`config.mk`:
```
export PLATFORM = asap7
export DESIGN_NAME = parking_gate_ctrl_flat
export DESIGN_NICKNAME = d
export VERILOG_FILES = /design/src/rtl/gate_pkg.sv /design/src/rtl/parking_gate_ctrl_if.sv /design/src/rtl/gate_timer.sv /design/src/rtl/parking_gate_ctrl.sv /design/src/flat_wrapper.sv
export SDC_FILE = /design/constraint.sdc
export NUM_CORES = 1
export LEC_CHECK = 0
export ABC_CLOCK_PERIOD_IN_PS = 210
export BUFFER_PORTS_ARGS = -buffer_cell BUFx4_ASAP7_75t_R
export CORE_MARGIN = 1
export CORE_UTILIZATION = 30
export CORNER = BC
export DETAILED_ROUTE_END_ITERATION = 10
export GPL_ROUTABILITY_DRIVEN = 0
export SKIP_CTS_REPAIR_TIMING = 1
export SLEW_MARGIN = 5
export SYNTH_ARGS = -nofsm -noshare
export SYNTH_HDL_FRONTEND = slang
export SYNTH_SLANG_ARGS = --single-unit
```
`constraint.sdc`:
```
# times in ps, capacitances in fF
create_clock -name clk -period 210 [get_ports clk]
set_input_delay 10.5 -clock clk [delete_from_list [all_inputs] [get_ports clk]]
set_output_delay 10.5 -clock clk [all_outputs]
set_load 5 [all_outputs]
```
`src/rtl/gate_pkg.sv`:
```
// Shared types for the parking-lot barrier controller.
package gate_pkg;
    typedef enum logic [2:0] {IDLE, OPENING, HOLD, PASSING, CLOSING, FAULT} gate_state_t;
    typedef enum logic {ENTRY, EXIT} dir_t;

    function automatic int max_int(input int a, input int b);
        return (a > b) ? a : b;
    endfunction
endpackage

```
`src/rtl/parking_gate_ctrl_if.sv`:
```
// Request/grant handshake between the lane card-read FSMs and the gate controller.
interface parking_gate_ctrl_if;
    logic req_in;
    logic req_out;
    logic grant_in;
    logic grant_out;

    modport master (output req_in, output req_out, input grant_in, input grant_out);
    modport slave  (input req_in, input req_out, output grant_in, output grant_out);
endinterface

```
`src/rtl/gate_timer.sv`:
```
// Per-state cycle counter: load sets it to 1 on state entry, so cnt_q is the
// number of cycles spent in the current state; tc flags cnt_q >= limit.
module gate_timer #(
    parameter int W = 8
) (
    input  logic         clk,
    input  logic         reset,
    input  logic         load,
    input  logic         clr,
    input  logic [W-1:0] limit,
    output logic         tc
);
    logic [W-1:0] cnt_q, cnt_d;

    always_comb begin
        cnt_d = cnt_q;
        if (load)              cnt_d = W'(1);
        else if (clr)          cnt_d = '0;
        else if (cnt_q != '1)  cnt_d = cnt_q + 1'b1;
    end

    always_ff @(posedge clk or posedge reset) begin
        if (reset) cnt_q <= '0;
        else       cnt_q <= cnt_d;
    end

    assign tc = (cnt_q >= limit);
endmodule

```
`src/rtl/parking_gate_ctrl.sv`:
```
// Shared barrier sequencer: entry/exit arbitration, motor supervision, occupancy.
// Define PRIORITY_EXIT_EN to make exit always win arbitration instead of round-robin.
module parking_gate_ctrl
    import gate_pkg::*;
#(
    parameter int CAPACITY = 16,
    parameter int CNT_W    = $clog2(CAPACITY + 1),
    parameter int MOVE_TO  = 50,
    parameter int HOLD_TO  = 100
) (
    input  logic              clk,
    input  logic              reset,
    parking_gate_ctrl_if.slave lane,
    input  logic              car_pass,
    input  logic              bar_up,
    input  logic              bar_down,
    input  logic              fault_clr,
    output logic              motor_open,
    output logic              motor_close,
    output logic [CNT_W-1:0]  occupancy,
    output logic              full,
    output logic              busy,
    output logic              fault
);
    localparam int TW = $clog2(max_int(MOVE_TO, HOLD_TO) + 1);

    gate_state_t      state_q, state_d;
    dir_t             dir_q, dir_d;
    logic [CNT_W-1:0] occ_q, occ_d;
    logic             grant_in_q, grant_in_d;
    logic             grant_out_q, grant_out_d;
    logic             car_pass_q, car_pass_d;
    logic             full_w, ent_ok, ex_ok, pick_exit, car_fall, tmr_tc;
    logic [TW-1:0]    tmr_limit;

    assign full_w   = (occ_q == CNT_W'(CAPACITY));
    assign ent_ok   = lane.req_in && !full_w;
    assign ex_ok    = lane.req_out && (occ_q != '0);
    assign car_fall = car_pass_q && !car_pass;

`ifdef PRIORITY_EXIT_EN
    assign pick_exit = ex_ok;
`else
    dir_t last_grant_q, last_grant_d;
    // Round-robin: exit wins a tie only if entry was served last.
    assign pick_exit = ex_ok && (!ent_ok || (last_grant_q == ENTRY));
`endif

    always_comb begin
        state_d     = state_q;
        dir_d       = dir_q;
        occ_d       = occ_q;
        grant_in_d  = 1'b0;
        grant_out_d = 1'b0;
        car_pass_d  = car_pass;
`ifndef PRIORITY_EXIT_EN
        last_grant_d = last_grant_q;
`endif
        case (state_q)
            IDLE: if (ent_ok || ex_ok) begin
                state_d     = OPENING;
                dir_d       = pick_exit ? EXIT : ENTRY;
                grant_out_d = pick_exit;
                grant_in_d  = !pick_exit;
`ifndef PRIORITY_EXIT_EN
                last_grant_d = pick_exit ? EXIT : ENTRY;
`endif
            end
            OPENING: begin
                if (bar_up)      state_d = HOLD;
                else if (tmr_tc) state_d = FAULT;
            end
            HOLD: begin
                if (car_pass)    state_d = PASSING;
                else if (tmr_tc) state_d = CLOSING;
            end
            PASSING: if (car_fall) begin
                state_d = CLOSING;
                if (dir_q == ENTRY) begin
                    if (occ_q != CNT_W'(CAPACITY)) occ_d = occ_q + 1'b1;
                end else begin
                    if (occ_q != '0) occ_d = occ_q - 1'b1;
                end
            end
            CLOSING: begin
                // A vehicle under a descending bar outranks the closed limit switch.
                if (car_pass)      state_d = OPENING;
                else if (bar_down) state_d = IDLE;
                else if (tmr_tc)   state_d = FAULT;
            end
            FAULT:   if (fault_clr) state_d = CLOSING;
            default: state_d = IDLE;
        endcase
    end

    always_ff @(posedge clk or posedge reset) begin
        if (reset) begin
            state_q     <= IDLE;
            dir_q       <= ENTRY;
            occ_q       <= '0;
            grant_in_q  <= 1'b0;
            grant_out_q <= 1'b0;
            car_pass_q  <= 1'b0;
`ifndef PRIORITY_EXIT_EN
            last_grant_q <= EXIT;
`endif
        end else begin
            state_q     <= state_d;
            dir_q       <= dir_d;
            occ_q       <= occ_d;
            grant_in_q  <= grant_in_d;
            grant_out_q <= grant_out_d;
            car_pass_q  <= car_pass_d;
`ifndef PRIORITY_EXIT_EN
            last_grant_q <= last_grant_d;
`endif
        end
    end

    assign tmr_limit = (state_q == HOLD) ? TW'(HOLD_TO) : TW'(MOVE_TO);

    gate_timer #(.W(TW)) u_timer (
        .clk   (clk),
        .reset (reset),
        .load  (state_d != state_q),
        .clr   ((state_q == IDLE) || (state_q == FAULT)),
        .limit (tmr_limit),
        .tc    (tmr_tc)
    );

    assign lane.grant_in  = grant_in_q;
    assign lane.grant_out = grant_out_q;
    assign motor_open     = (state_q == OPENING);
    assign motor_close    = (state_q == CLOSING);
    assign occupancy      = occ_q;
    assign full           = full_w;
    assign busy           = (state_q != IDLE);
    assign fault          = (state_q == FAULT);
endmodule
```
`src/flat_wrapper.sv`:
```
// flat-port wrapper written by rule: the top's interface ports become plain ports
module parking_gate_ctrl_flat import gate_pkg::*;
#(
    parameter int CAPACITY = 16,
    parameter int CNT_W    = $clog2(CAPACITY + 1),
    parameter int MOVE_TO  = 50,
    parameter int HOLD_TO  = 100
)
  (clk, reset, car_pass, bar_up, bar_down, fault_clr, motor_open, motor_close, occupancy, full, busy, fault, lane_req_in, lane_req_out, lane_grant_in, lane_grant_out);
  parking_gate_ctrl_if lane_i ();
  input  logic clk;
  input  logic reset;
  input  logic car_pass;
  input  logic bar_up;
  input  logic bar_down;
  input  logic fault_clr;
  output logic motor_open;
  output logic motor_close;
  output logic [CNT_W-1:0] occupancy;
  output logic full;
  output logic busy;
  output logic fault;
  input wire logic [$bits(lane_i.req_in)-1:0] lane_req_in;
  input wire logic [$bits(lane_i.req_out)-1:0] lane_req_out;
  output wire logic [$bits(lane_i.grant_in)-1:0] lane_grant_in;
  output wire logic [$bits(lane_i.grant_out)-1:0] lane_grant_out;
  assign lane_i.req_in = lane_req_in;
  assign lane_i.req_out = lane_req_out;
  assign lane_grant_in = lane_i.grant_in;
  assign lane_grant_out = lane_i.grant_out;
  parking_gate_ctrl #(.CAPACITY(CAPACITY), .CNT_W(CNT_W), .MOVE_TO(MOVE_TO), .HOLD_TO(HOLD_TO)) u_core (.clk(clk), .reset(reset), .lane(lane_i), .car_pass(car_pass), .bar_up(bar_up), .bar_down(bar_down), .fault_clr(fault_clr), .motor_open(motor_open), .motor_close(motor_close), .occupancy(occupancy), .full(full), .busy(busy), .fault(fault));
endmodule
```
==> run_results.csv, run 1 <==
group,metric,value,unit
critical_path,required,231,ps
global_routing,grt_pass1_vias,1411,
synthesis,yosys_warnings,1,
die,coreArea,63.00,um^2
synthesis,synth_area_per_cell,0.1393,um^2
final_layout,finalNonFillerCells,272,
critical_path,crit_fanout,7,
power,p_leak,0.01573,uW
placement,dp_hpwl,307.2,um
placement,io_buffers,19,
synthesis,syn_inst,141,
sta,setup_ws,-6.023,ps
routing,initialDrtViolationCount,10,
global_routing,grt_max_degree,16,
die,die-area,101.8,um^2
synthesis,synth_cell_types,34,
cts,root_buffer,"BUFx2",
synthesis,yosysTopAreaCell,"DFFASRHQNx1",
critical_path,worst-endpoint-arrival,237,ps
synthesis,yosysTopAreaCellShare,38.60,%
final_layout,fill_cells,342,
die,die_y,10.09,um
critical_path,start_kind,"register",
hold_path,hold_class,"primary input to async pin",
sta,tightest_slew,97.40,ps
placement,pre_cts_ws,-9.595,ps
final_layout,regArea,7.582,um^2
final_layout,multi_input_area,10.47,um^2
routing,ant_nets,0,
synthesis,syn-cell-area,19.64,um^2
sta,fmax,4.629,GHz
die,io_pins,20,
final_layout,layout_common_cells,"30 x BUFx3, 20 x DFFASRHQNx1, 20 x TIEHIx1",
final_layout,layout_commonest_cell,"BUFx3",
cts,cts.sinks,20,
cts,clock_latency,34,ps
cts,clkSlewWorstSetupHoldPaths,24,ps
final_layout,antenna_cells,0,
sta,grt_setup_unrepaired,"yes",
critical_path,r2r_slack,-6,ps
final_layout,drive_above_1_share,44.86,%
sta,finalClockSkew,2.931,ps
critical_path,endpoint_kind,"register",
sta,report.final.hold_viol_count,0,
power,finalPower,1081,uW
routing,drc_errors,0,
critical_path,reg2reg_depth,7,
critical_path,setup.worst_path.class,"register to register",
placement,place_inst,261,
power,peakVddDrop,6.970,mV
global_routing,track_usage,5.037,%
die,rows,29,
cts,htreeDepth,1,
die,die_w,10.09,um
sta,setup_viol,6,
critical_path,rr_startpoint,"u_core.state_q[0]",
sta,period_minus_slack,216.0,ps
cts,numCtsBuffers,3,
sta,maxSlewViolCount,0,
synthesis,synth_seq_cells,20,
run_status,status,"finished with violations",
critical_path,regToRegEndpoint,"u_core.u_timer.cnt_q[3]",
routing,drt_pass1_iterations,4,
routing,vias_per_cell,5.585,
run_status,violations,"setup timing",
sta,fin_crit_sh,102.9,%
cts,cts_tree,"built",
cts,clockBufferDepth,2,
final_layout,syn2layout_area_growth,38.38,%
final_layout,fin_nets,226,
routing,drt-wirelength-per-cell,1.430,um
synthesis,seq_area_frac_synth,38.60,%
routing,vias,1519,
global_routing,grt-ovfl-total,0,
global_routing,grt_pass1_wl,657,um
synthesis,synth.top_cells.by_area,"DFFASRHQNx1 39%, INVx1 4.5%, XNOR2x2 4.1%",
power,power.density,39790,nW/um^2
sta,relSlewSlack,69.56,%
die,start_util,31.17,%
routing,wl,389,um
job,maxCapViolations,0,
[power breakdown]
part / switching (uW) / internal [uW] / total (uW)
Sequential: 35.0 / 196 / 231
Combinational: 388 / 401 / 789
Clock: 41.8 / 19.6 / 61.4
[per-layer routing]
| layer | wire length [um] | GRT usage, % |
|---|---|---|
| M3 | 188 | 9.756 |
| M2 | 159 | 11.62 |
| M6 | 0 | 0 |
| M4 | 28 | 1.622 |
| M5 | 12 | 1.606 |
| M7 | 0 | 0 |
[flip-flops by register name, summed over array words and instances (netlist names)]
name                   cells
u_core.last_grant_q        1
u_core.u_timer.cnt_q       7
u_core.lane.grant_out      1
u_core.dir_q               1
u_core.occupancy           5
u_core.lane.grant_in       1
u_core.car_pass_q          1
u_core.state_q             3
[worst max-delay path: stages (launching register included)]
cell	delay, ps
DFFASRHQNx1	46
BUFx3	17
AND2x4	13
AO32x1	21
AO32x1	25
AO32x1	20
AND4x2	33
AND4x2	27
[cell type report]
cell class | count | area share (%)
Multi-Input combinational cell | 94 | 38.52
Clock buffer | 3 | 0.8047
Tie cell | 20 | 3.219
Tap cell | 58 | 6.223
Sequential cell | 20 | 27.90
Timing Repair Buffer | 55 | 19.47
Inverter | 22 | 3.863
[cells by family after synthesis]
logic type | after synthesis | share of synthesized area [%]
other | 1 | 0.2227
xor gates and xnor gates | 7 | 5.716
AOI/OAI and AO/OA | 32 | 18.93
DFF | 20 | 38.60
buffers and inverters | 26 | 7.944
adders and majority gates | 2 | 2.079
and+or+nand+nor | 53 | 26.50
[Yosys cell counts (all sizes together)]
library cell / number
FA: 2
OR3: 3
AOI22: 1
AO32: 4
AND2: 9
AO31: 1
OR5: 1
OR2: 4
AND4: 8
OA21: 4
AO22: 2
NAND3: 2
AO221: 1
INV: 22
AND3: 7
AOI21: 5
OR4: 4
OAI21: 3
XOR2: 2
TIEHI: 1
DFFASRHQN: 20
XNOR2: 5
BUF: 4
AO21: 10
NAND2: 9
NOR2: 6
AO211: 1
[through the flow]
stage / cell area (um^2) / hold WS (ps) / utilization (%) / TNS, ps
floorplan: 20.48 / 0.5282 / - / 0
global placement: 26.16 / 20.83 / 41.52 / -44.38
detailed placement: 26.16 / 20.98 / 41.52 / -50.03
CTS: 26.38 / -19.58 / 41.87 / -72.89
global route: 27.18 / 1.078 / 43.14 / -40.14
finish: 27.18 / 0.6103 / 43.14 / -26.90
[how the worst max path moves through the flow]
stage | slack [ps] | to | start | cells after the start
after global placement | -8 | u_core.u_timer.cnt_q[2] | u_core.state_q[0] | 7
after detailed placement | -10 | u_core.u_timer.cnt_q[6] | u_core.state_q[0] | 7
final | -6 | u_core.u_timer.cnt_q[3] | u_core.state_q[0] | 7
after global routing | -8 | u_core.u_timer.cnt_q[2] | u_core.state_q[0] | 7
after CTS | -13 | u_core.u_timer.cnt_q[2] | u_core.state_q[0] | 7
after floorplan | 0.2 | u_core.u_timer.cnt_q[2] | u_core.occupancy[1] | 6
(Power assumes the default switching activity.)
==> inputs of run 2 (changes only) <==
--- a/config.mk
+++ b/config.mk
@@ -14,5 +14,5 @@
 export GPL_ROUTABILITY_DRIVEN = 0
 export SKIP_CTS_REPAIR_TIMING = 1
-export SLEW_MARGIN = 5
+export SLEW_MARGIN = 20
 export SYNTH_ARGS = -nofsm -noshare
 export SYNTH_HDL_FRONTEND = slang
==> constraint.sdc (replaced) <==
# times in ps, capacitances in fF
create_clock -name clk -period 210 [get_ports clk]
set_input_delay 21 -clock clk [delete_from_list [all_inputs] [get_ports clk]]
set_output_delay 21 -clock clk [all_outputs]
set_load 5 [all_outputs]
==> run_results.csv, run 2 (synthesis results as in run 1) <==
group,metric,value,unit
sta,period_minus_slack,217.2,ps
critical_path,crit_slowest_cell,"DFFASRHQNx1",
sta,finalClockSkew,3.462,ps
cts,clockBufferDepth,2,
power,finalPower,1083,uW
sta,grt_setup_unrepaired,"yes",
power,combPwrFrac,72.9,%
critical_path,reg2reg_depth,7,
die,io_pins,20,
final_layout,antenna_cells,0,
critical_path,cpMostUsedCell,"AO32x1",
die,die-area,101.8,um^2
final_layout,layout_commonest_cell,"BUFx3",
final_layout,drive_above_1_share,44.60,%
cts,cts.sinks,20,
sta,fin_crit_sh,103.4,%
power,p_sw_share,43.07,%
cts,numCtsBuffers,3,
sta,setup_ws,-7.212,ps
run_status,violations,"setup timing",
critical_path,crit_fanout,7,
power,power.density,39950,nW/um^2
die,die_y,10.09,um
routing,drt-wirelength-per-cell,1.439,um
final_layout,multi_input_area,10.47,um^2
sta,tightest_slew,97.34,ps
global_routing,grt_pass1_vias,1411,
critical_path,crit_chain,"BUFx3, AND2x4, AO32x1, AO32x1, AO32x1, AND4x2, AND4x2",
placement,io_buffers,19,
global_routing,grtUsagem3,9.756,%
global_routing,grt_max_degree,16,
job,maxCapViolations,0,
global_routing,grt-ovfl-total,0,
routing,vias,1536,
global_routing,m4_usage,1.622,%
hold_path,hold_depth,2,
global_routing,busiest_layer,"M2",
cts,clock_latency,34,ps
die,die_w,10.09,um
sta,setup_viol,7,
critical_path,max_stage_delay,46,ps
power,seqPwrFrac,21.3,%
cts,root_buffer,"BUFx2",
final_layout,regArea,7.582,um^2
die,coreArea,63.00,um^2
placement,pre_cts_ws,-9.595,ps
cts,clkSlewWorstSetupHoldPaths,25,ps
critical_path,start_kind,"register",
sta,maxSlewViolCount,0,
hold_path,hold_class,"primary input to register",
critical_path,setup.worst_path.class,"register to register",
global_routing,grt_pass1_wl,657,um
routing,initialDrtViolationCount,17,
critical_path,worst-endpoint-arrival,238,ps
routing,drc_errors,0,
sta,fmax,4.604,GHz
sta,report.final.hold_viol_count,0,
routing,wl,390,um
run_status,status,"finished with violations",
routing,vias_per_cell,5.668,
final_layout,design_area,27.10,um^2
routing,drt_pass1_iterations,2,
final_layout,syn2layout_area_growth,38.01,%
final_layout,regMostFlops,"u_core.u_timer.cnt_q",
die,start_util,31.17,%
power,peakVddDrop,6.974,mV
routing,ant_nets,0,
power,p_sw,466.3,uW
cts,cts_tree,"built",
placement,dpl_cell_area,26.16,um^2
sta,relSlewSlack,69.58,%
final_layout,largest_reg_flops,7,
power,p_leak,0.01568,uW
placement,dp_hpwl,307.2,um
cts,htreeDepth,1,
global_routing,track_usage,5.037,%
final_layout,layout_common_cells,"30 x BUFx3, 20 x DFFASRHQNx1, 20 x TIEHIx1",
critical_path,required,231,ps
final_layout,fin_nets,225,
die,rows,29,
final_layout,fill_cells,340,
global_routing,grt_use_m2,11.62,%
power,power.internal,616.3,uW
power,clkPwrFrac,5.8,%
critical_path,endpoint_kind,"register",
run 2: changes by cell type in the layout (fill, tap and decap cells not counted):
cell and change:
BUFx2 -1
run 2: stage by stage:
stage | hold slack [ps] | cells | utilization [%] | setup TNS (ps)
floorplan | 11.03 | 160 | - | 0
global placement | 31.33 | 261 | 41.52 | -44.38
detailed placement | 31.48 | 261 | 41.52 | -50.03
CTS | -9.081 | 264 | 41.87 | -72.89
global route | 1.601 | 271 | 43.02 | -40.14
finish | 3.230 | 271 | 43.02 | -33.65
run 2: final cells by class:
cell class | count | area share [%]
Inverter | 22 | 3.873
Multi-Input combinational cell | 94 | 38.62
Sequential cell | 20 | 27.97
Clock buffer | 3 | 0.8069
Timing Repair Buffer | 54 | 19.26
Tap cell | 58 | 6.240
Tie cell | 20 | 3.228
run 2: critical path: cells and delay by family, from the launching register on:
family | cells | cell delay [ps]
flops | 1 | 46
simple gates | 3 | 73
buf+inv | 1 | 17
compound gates | 3 | 66
run 2: power by group through the flow:
| stage | registers [uW] | logic [uW] | clock network [uW] |
|---|---|---|---|
| after global placement | 236 | 747 | 0 |
| after CTS | 232 | 750 | 63.9 |
| after floorplan | 254 | 530 | 0 |
| after detailed placement | 236 | 748 | 0 |
| after global routing | 234 | 821 | 67.7 |
| final | 231 | 789 | 62.6 |
run 2: metal layers:
| layer | part of all wire (%) | up-vias | wire length (um) |
|---|---|---|---|
| M1 | - | 602 | - |
| M2 | 41 | 841 | 158 |
| M3 | 48 | 81 | 188 |
| M4 | 7.9 | 12 | 31 |
| M5 | 3.1 | 0 | 12 |
| M6 | 0 | 0 | 0 |
| M7 | 0 | - | 0 |
run 2: worst paths after layout:
path	startpoint	end	slack, ps
worst max-delay path	u_core.state_q[0]	u_core.u_timer.cnt_q[3]	-7
max in group asynchronous	reset	u_core.occupancy[3]	148
min in group asynchronous	reset	u_core.u_timer.cnt_q[5]	10
worst min register to register	u_core.last_grant_q	u_core.last_grant_q	43
worst min-delay path	car_pass	u_core.car_pass_q	3
worst max register to register	u_core.state_q[0]	u_core.u_timer.cnt_q[3]	-7
